## config.mk

```make
export PLATFORM = asap7
export DESIGN_NAME = imem_loader
export DESIGN_NICKNAME = d
export VERILOG_FILES = /design/src/rtl/imem_loader.sv
export SDC_FILE = /design/constraint.sdc
export NUM_CORES = 1
export LEC_CHECK = 0
export ABC_AREA = 1
export BUFFER_PORTS_ARGS = -buffer_cell BUFx2_ASAP7_75t_R
export CORE_AREA = 1 1 15 11.8
export CORNER = TC
export DETAILED_ROUTE_END_ITERATION = 8
export DIE_AREA = 0 0 16 12.8
export GPL_ROUTABILITY_DRIVEN = 0
export PLACE_DENSITY = 0.58
export REMOVE_ABC_BUFFERS = 1
export SLEW_MARGIN = 20
export SYNTH_ARGS = -nofsm -noshare
export SYNTH_HDL_FRONTEND = slang
export SYNTH_SLANG_ARGS = --single-unit
```

## constraint.sdc

```tcl
# times in ps, capacitances in fF
create_clock -name clk -period 410 [get_ports clk]
set_input_delay 41 -clock clk [delete_from_list [all_inputs] [get_ports clk]]
set_output_delay 41 -clock clk [all_outputs]
set_load 1 [all_outputs]
```

## src/rtl/imem_loader.sv

```systemverilog
// -----------------------------------------------------------------------------
// imem_loader
//
// Writes a program into instruction memory. The program arrives as a byte
// stream over a valid/ready handshake. The first byte is the word count N.
// It is followed by N little-endian 32-bit words. Each word is written to
// byte addresses 0, 4, 8, ... The CPU is held in reset (cpu_rst_n=0) until a
// complete image has been written.
//
// Optional feature (compile-time macro LOADER_CHECKSUM_EN):
//   After the last word (or straight after a zero header), one extra byte is
//   consumed. It must equal the XOR of the header byte and all data bytes.
//   On a mismatch the loader goes to ERROR and the CPU stays in reset.
//
// Parameters:
//   ADDR_W     width of the instruction-memory byte address
//   MAX_WORDS  largest accepted program size in words (<= 2**ADDR_W / 4)
//
// Ports:
//   clk, rst     clock and synchronous active-high reset
//   start        one-cycle pulse; begins a load from IDLE, DONE or ERROR
//   byte_valid   a byte is offered on byte_data
//   byte_data    stream byte
//   byte_ready   loader accepts byte_data this cycle
//   mem_we       instruction-memory write strobe, one cycle per word
//   mem_addr     byte address of the word being written
//   mem_wdata    word being written
//   cpu_rst_n    active-low CPU reset
//   busy         a load is in progress
//   done         last load completed successfully
//   error        last load was rejected
//   word_count   words written in the current or last load
// -----------------------------------------------------------------------------
module imem_loader #(
    parameter int ADDR_W    = 8,
    parameter int MAX_WORDS = 64
) (
    input  logic              clk,
    input  logic              rst,
    input  logic              start,
    input  logic              byte_valid,
    input  logic [7:0]        byte_data,
    output logic              byte_ready,
    output logic              mem_we,
    output logic [ADDR_W-1:0] mem_addr,
    output logic [31:0]       mem_wdata,
    output logic              cpu_rst_n,
    output logic              busy,
    output logic              done,
    output logic              error,
    output logic [7:0]        word_count
);

    typedef enum logic [2:0] {
        IDLE,
        HDR,
        DATA,
        WRITE,
        DONE,
`ifdef LOADER_CHECKSUM_EN
        CHK,
`endif
        ERROR
    } state_t;

    localparam logic [8:0] MAX_N = 9'(MAX_WORDS);

    state_t      state;
    state_t      state_next;
    logic [1:0]  byte_idx;
    logic [23:0] asm_word;   // lanes 0..2; lane 3 comes straight from byte_data
    logic [7:0]  n_words;
    logic [7:0]  wc_inc;
    logic        fire;
`ifdef LOADER_CHECKSUM_EN
    logic [7:0]  csum;
`endif

    // Byte address of a word index, truncated to the memory address width.
    function automatic logic [ADDR_W-1:0] word_addr(input logic [7:0] idx);
        logic [ADDR_W+9:0] full;
        full = {{ADDR_W{1'b0}}, idx, 2'b00};
        return full[ADDR_W-1:0];
    endfunction

    assign fire   = byte_valid && byte_ready;
    assign wc_inc = word_count + 8'd1;

    always_ff @(posedge clk) begin
        if (rst) begin
            state <= IDLE;
        end else begin
            state <= state_next;
        end
    end

    always_comb begin
        state_next = state;
        byte_ready = 1'b0;
        mem_we     = 1'b0;
        busy       = 1'b0;
        done       = 1'b0;
        error      = 1'b0;
        cpu_rst_n  = 1'b0;
        case (state)
            IDLE: begin
                if (start) state_next = HDR;
            end
            HDR: begin
                busy       = 1'b1;
                byte_ready = 1'b1;
                if (fire) begin
                    if (byte_data == 8'd0) begin
`ifdef LOADER_CHECKSUM_EN
                        state_next = CHK;
`else
                        state_next = DONE;
`endif
                    end else if ({1'b0, byte_data} > MAX_N) begin
                        state_next = ERROR;
                    end else begin
                        state_next = DATA;
                    end
                end
            end
            DATA: begin
                busy       = 1'b1;
                byte_ready = 1'b1;
                if (fire && byte_idx == 2'd3) state_next = WRITE;
            end
            WRITE: begin
                busy   = 1'b1;
                mem_we = 1'b1;
                if (wc_inc == n_words) begin
`ifdef LOADER_CHECKSUM_EN
                    state_next = CHK;
`else
                    state_next = DONE;
`endif
                end else begin
                    state_next = DATA;
                end
            end
`ifdef LOADER_CHECKSUM_EN
            CHK: begin
                busy       = 1'b1;
                byte_ready = 1'b1;
                if (fire) state_next = (byte_data == csum) ? DONE : ERROR;
            end
`endif
            DONE: begin
                done      = 1'b1;
                cpu_rst_n = 1'b1;
                if (start) state_next = HDR;
            end
            ERROR: begin
                error = 1'b1;
                if (start) state_next = HDR;
            end
            default: state_next = IDLE;
        endcase
    end

    // Datapath: header capture, byte assembly, write address/data, counter.
    // mem_addr/mem_wdata are loaded on the 4th byte so they are valid during
    // the WRITE cycle and hold afterwards.
    always_ff @(posedge clk) begin
        if (rst) begin
            byte_idx   <= 2'd0;
            asm_word   <= '0;
            n_words    <= 8'd0;
            word_count <= 8'd0;
            mem_addr   <= '0;
            mem_wdata  <= '0;
`ifdef LOADER_CHECKSUM_EN
            csum       <= 8'd0;
`endif
        end else begin
            case (state)
                IDLE, DONE, ERROR: begin
                    if (start) word_count <= 8'd0;
                end
                HDR: begin
                    if (fire) begin
                        n_words  <= byte_data;
                        byte_idx <= 2'd0;
`ifdef LOADER_CHECKSUM_EN
                        csum     <= byte_data;
`endif
                    end
                end
                DATA: begin
                    if (fire) begin
                        byte_idx <= byte_idx + 2'd1;
`ifdef LOADER_CHECKSUM_EN
                        csum     <= csum ^ byte_data;
`endif
                        case (byte_idx)
                            2'd0: asm_word[7:0]   <= byte_data;
                            2'd1: asm_word[15:8]  <= byte_data;
                            2'd2: asm_word[23:16] <= byte_data;
                            default: begin
                                mem_wdata <= {byte_data, asm_word};
                                mem_addr  <= word_addr(word_count);
                            end
                        endcase
                    end
                end
                WRITE: begin
                    word_count <= wc_inc;
                end
                default: ;
            endcase
        end
    end

endmodule

```

# Word level (Yosys, flattened, before mapping)
# Cells that the tools add are included.
# totals
output_inout_bits	54
wordCells	62
in_bits	12
regBits	83
# classes
n_addsub	2
n_reduce_logical	19
magnitude_cmp	1
n_bitwise	1
eq_ne	13
n_mux	17
# ops
operator	count
3-bit 2-to-1 mux	6
3-bit AND reduction	6
8-bit case mux with 2 select lines	1
3-bit case mux with 4 select lines	1
3-bit OR reduction	3
8-bit by 1-bit adder with 8-bit output, second input constant	1
8-bit == test	1
8-bit by 7-bit > comparator with 1-bit output, second input constant	1
8-bit zero test	1
8-bit 2-to-1 mux	1
3-bit by 2-bit == test with 1-bit output, second input constant	2
3-bit == test, second input constant	2
2-bit != test, second input constant	3
1-bit 2-to-1 mux	5
2-bit == test, second input constant	2
2-bit 2-to-1 mux	2
2-bit case mux with 2 select lines	1
2-bit AND reduction	2
2-bit nonzero test	2
3-bit by 1-bit == test with 1-bit output, second input constant	1
3-bit zero test	1
2-bit by 1-bit adder with 2-bit output, second input constant	1
2-bit by 1-bit == test with 1-bit output, second input constant	1
1-bit logical AND	2
other kinds (4)	4

# Logic depth before layout (Yosys ltp)
# logic_depth
ltp_word	7
depth_mapped	11
depth_no_buf	10

# Worst setup path before layout
# Ideal clock, no wire load.
# synth_path
path_kind	flip-flop to flip-flop
start	reg state[0]
end	reg mem_wdata[28]
path_buffers	1
required_time_ps	389.2
arrival_ps	279.3
setup_time_ps	20.8
stages_incl_launch_ff	12
slack_ps	109.9
synth_period_minus_slack_ps	300.1
cell_sequence	DFFHQNx1 -> INVx3 -> AND3x2 -> NAND2x2 -> AND2x4 -> NOR2x2 -> NAND2x2 -> NOR2x2 -> INVx6 -> BUFx12f -> OAI21x1 -> AOI21x1
# synth_between
elab_chain_cells	5
word_cells_on_any_way	6
cone_classes	eq/ne: 2; mux: 1; reduce/logical: 3
# synth_rtl
element	line_no	text
start: declaration	68	state_t state;
start signal: assignment	93	state <= state_next;
3-bit by 2-bit == test with 1-bit output / 3-bit by 1-bit == test with 1-bit output (equally long branches)	105, 179	
2-bit OR reduction (no source line)	-	
1-bit 2-to-1 mux	105	case (state)
1-bit logical AND	86	assign fire = byte_valid && byte_ready;
3-bit AND reduction (no source line) *	-	
end signal: assignment	203	mem_wdata <= {byte_data, asm_word};
end: declaration	46	output logic [31:0] mem_wdata,
# Every way passes the cells marked *; elsewhere a longest branch is shown, timed or not.
# A chain may end at the register's enable or synchronous reset.

# Worst setup path in the final report
# layout_path
start	reg state[1]
end	reg mem_wdata[26]
# The elaborated chain is that of the path after synthesis.

==> impl_metrics.xml <==
<?xml version="1.0" encoding="UTF-8"?>
<metrics>
  <group name="placed_design">
    <metric name="dp_cells" unit="">548</metric>
    <metric name="post-place-ws" unit="ps">44.10</metric>
    <metric name="placement.io_buffers" unit="">63</metric>
    <metric name="dp_hpwl" unit="um">746.5</metric>
  </group>
  <group name="floorplan">
    <metric name="initial_util" unit="%">38.42</metric>
    <metric name="die-width" unit="um">16</metric>
    <metric name="design.portCount" unit="">66</metric>
    <metric name="die_area" unit="um^2">204.8</metric>
    <metric name="fp.coreArea" unit="um^2">146.7</metric>
    <metric name="fp.dieH" unit="um">12.80</metric>
    <metric name="rows" unit="">39</metric>
  </group>
  <group name="detailed_routing">
    <metric name="drt_iter0_markers" unit="">118</metric>
    <metric name="antenna_left" unit="">0</metric>
    <metric name="vias" unit="">3633</metric>
    <metric name="routed_via_density" unit="">6.441</metric>
    <metric name="drt-total-wl" unit="mm">1.026</metric>
    <metric name="detail_route.drc_violations" unit="">0</metric>
    <metric name="drt-pass1-iter-count" unit="">4</metric>
    <metric name="routedWlPerCell" unit="um">1.819</metric>
  </group>
  <group name="clocking">
    <metric name="cts_resized" unit="">0</metric>
    <metric name="cts_tree" unit="">done</metric>
    <metric name="cts_setup_buffers" unit="">0</metric>
    <metric name="number_of_h_tree_levels" unit="">3</metric>
    <metric name="cts-root-to-sink-buffers" unit="">2</metric>
    <metric name="worst_skew_pair_later_pin_latency" unit="ps">64</metric>
    <metric name="clkSinkCount" unit="">83</metric>
    <metric name="numCtsBuffers" unit="">9</metric>
    <metric name="cts-hold-fix-buffers" unit="">0</metric>
    <metric name="clkSlewWorstSetupHoldPaths" unit="ps">25</metric>
    <metric name="clock_tree.root_cell" unit="">BUFx4</metric>
  </group>
  <group name="critical_path">
    <metric name="cp.arrival" unit="ps">422</metric>
    <metric name="critical_path_required" unit="ps">460</metric>
    <metric name="crit_path_frequent_cell" unit="">NOR2x2</metric>
    <metric name="critical_path_class" unit="">reg2reg</metric>
    <metric name="worst_setup_path_end_kind" unit="">flip-flop</metric>
    <metric name="crit_chain" unit="">INVx1 &gt; AND3x1 &gt; NAND2x1 &gt; AND2x4 &gt; NOR2x2 &gt; NAND2x2 &gt; NOR2x2 &gt; INVx6 &gt; OAI21x1 &gt; AOI21x1</metric>
    <metric name="max_fo_critical_path" unit="">43</metric>
    <metric name="worst_path_max_delay_cell" unit="">DFFHQNx1</metric>
    <metric name="max_stage_delay" unit="ps">67</metric>
    <metric name="crit_start_category" unit="">flip-flop</metric>
  </group>
  <group name="sta">
    <metric name="setup_ws" unit="ps">37.45</metric>
    <metric name="timing.clock.skew" unit="ps">3.930</metric>
    <metric name="fin_crit_sh" unit="%">90.86</metric>
    <metric name="final_period_minus_worst_setup_slack" unit="ps">372.5</metric>
    <metric name="fmax" unit="GHz">2.684</metric>
    <metric name="slew-limit-headroom" unit="%">52.04</metric>
    <metric name="setup_repair_after_global_routing_missed_its_margin" unit="">false</metric>
    <metric name="slew_violations" unit="">0</metric>
    <metric name="slew_of_the_pin_with_the_lowest_slew_margin" unit="ps">153.5</metric>
    <metric name="setup_tns" unit="ps">0</metric>
    <metric name="timing.final.setup_violations" unit="">0</metric>
    <metric name="finalHoldViolations" unit="">0</metric>
  </group>
  <group name="synthesis">
    <metric name="synth_compound_gate_area_share" unit="%">27.65</metric>
    <metric name="post_synth_num_cell_types" unit="">32</metric>
    <metric name="register_area_share_after_synthesis" unit="%">42.94</metric>
    <metric name="yosys.area_share.simple" unit="%">15.91</metric>
    <metric name="synth_area_per_cell" unit="um^2">0.1314</metric>
    <metric name="synth.yosys.warnings" unit="">1</metric>
    <metric name="synth.ff_latch_count" unit="">83</metric>
    <metric name="dominant_combinational_cell_family_by_area_after_synthesis" unit="">compound AO/OA/AOI/OAI gates</metric>
    <metric name="synthesized_area_fraction_occupied_by_adder_cells" unit="%">0</metric>
    <metric name="netlist_instances" unit="">429</metric>
    <metric name="netlist_area" unit="um^2">56.37</metric>
    <metric name="synth_xor_area_share" unit="%">3.130</metric>
  </group>
  <group name="worst_hold_path">
    <metric name="hold_path_class" unit="">in2reg</metric>
  </group>
  <group name="cells_and_area">
    <metric name="seqCellArea" unit="um^2">24.20</metric>
    <metric name="syn2layout_area_growth" unit="%">11.36</metric>
    <metric name="most_common_cell_after_layout_fill_and_taps_aside" unit="">DFFHQNx1</metric>
    <metric name="layout.nets" unit="">493</metric>
    <metric name="insertedDiodeCount" unit="">0</metric>
    <metric name="final_layout_size_suffix_gt1_share" unit="%">31.28</metric>
    <metric name="multiInputGateArea" unit="um^2">26.32</metric>
    <metric name="post_layout_nonfiller_instances" unit="">564</metric>
    <metric name="layout.filler_cells" unit="">774</metric>
    <metric name="layout.cells.most_common_list" unit="">83 x DFFHQNx1, 68 x INVx1, 65 x BUFx2, 45 x NAND2x1, 45 x AOI21x1</metric>
  </group>
  <group name="global_route">
    <metric name="largest_net_degree_at_the_start_of_global_routing" unit="">44</metric>
    <metric name="globalRoute.totalOverflow" unit="">0</metric>
    <metric name="groute.usage.overall" unit="%">6.272</metric>
    <metric name="grt_pass1_vias" unit="">3500</metric>
    <metric name="grt_first_pass_wirelength" unit="mm">1.691</metric>
  </group>
  <group name="power">
    <metric name="p_per_area" unit="nW/um^2">9275</metric>
    <metric name="max-vdd-ir-drop" unit="V">0.002472</metric>
    <metric name="power.static_leakage" unit="nW">57.46</metric>
  </group>
  <group name="flow_run">
    <metric name="drv.max_cap_violation_count" unit="">0</metric>
  </group>
  <group name="outcome">
    <metric name="run_status" unit="">finished, final reports clean</metric>
  </group>
</metrics>
## stage by stage
step / instance area (um^2) / power, mW / utilization [%] / hold WS, ps
global route: 62.77 / 0.6036 / 42.78 / 2.690
global placement: 61.13 / 0.4481 / 41.67 / 52.87
CTS: 62.77 / 0.5878 / 42.78 / 4.826
finish: 62.77 / 0.5822 / 42.78 / 6.066
detailed placement: 61.13 / 0.4487 / 41.67 / 53.07
floorplan: 53.77 / 0.4165 / - / 36.69
## synth_stat cells
cell      instances  area share [%]
AOI21x1          45             9.3
NOR3x1            3            0.85
AOI211x1          1            0.31
BUFx6f            4             1.0
INVx3             1            0.13
BUFx3             2            0.31
OA211x2          34             7.0
OR4x1             1            0.18
XOR2x2            9             2.6
OR2x2             1            0.16
OA21x2            5            0.91
TIELOx1           1           0.078
BUFx12f           1            0.47
AND2x2            9             1.4
BUFx4f            2            0.41
INVx6             1            0.21
XNOR2x2           2            0.57
NOR2x1           12             1.9
OAI21x1          15             3.1
NAND2x1          45             7.0
DFFHQNx1         83              43
NAND3x1           4             1.1
INVx1            68             5.3
BUFx2            19             2.5
AND2x4            1            0.26
AO32x1            6             1.2
NAND2x2           2            0.52
NOR2x2            2            0.52
AO21x1           37             5.7
AND3x1            7             1.1
OR3x1             5            0.78
AND3x2            1            0.18
## state kept, by name (all words and copies together) (netlist names)
| register | cells |
|---|---|
| word_count | 8 |
| mem_wdata | 32 |
| state | 3 |
| mem_addr | 6 |
| n_words | 8 |
| byte_idx | 2 |
| asm_word | 24 |
## power by group
part | internal, mW | total, mW | switching, mW
sequential | 0.266 | 0.283 | 0.0168
clock | 0.0624 | 0.145 | 0.0825
combinational | 0.0696 | 0.154 | 0.0845
## cells by family (layout without fill, tap and decap cells)
group / after synthesis / after routing
AOI/OAI and AO/OA: 143 / 143
buffers and inverters: 98 / 154
and+or+nand+nor: 93 / 93
DFF: 83 / 83
xor gates and xnor gates: 11 / 11
other: 1 / 2
## area by class of cell
cell class	instances	area share (%)
Tie cell	2	0.1394
Multi-Input combinational cell	247	41.93
Clock buffer	13	2.207
Timing Repair Buffer	68	8.107
Sequential cell	83	38.56
Tap cell	78	3.624
Inverter	70	5.041
Clock inverter	3	0.3949
## metal layers
layer | vias to the layer above | routed length, um | track usage [%]
M6 | 0 | 0 | 0
M4 | 41 | 76 | 2.553
M5 | 0 | 27 | 1.653
M1 | 1505 | - | -
M7 | - | 0 | 0
M3 | 171 | 437 | 10.86
M2 | 1916 | 484 | 15.79
## final timing paths
kind	slack, ps	end	cells after the start	from
max reg2reg	37	mem_wdata[26]$_SDFFE_PP0P_	10	state[1]$_SDFFE_PP0P_
min	6	mem_wdata[27]$_SDFFE_PP0P_	3	byte_data[3]
max	37	mem_wdata[26]$_SDFFE_PP0P_	10	state[1]$_SDFFE_PP0P_
min reg2reg	52	mem_wdata[14]$_SDFFE_PP0P_	1	mem_wdata[14]$_SDFFE_PP0P_
## critical path, delay by kind of cell, from the launching register on
| family | cells | cell delay, ps |
|---|---|---|
| buf+inv | 2 | 74 |
| compound gates | 2 | 38 |
| flops | 1 | 67 |
| simple gates | 6 | 158 |
Note: power is estimated with default switching activity, not from simulation.
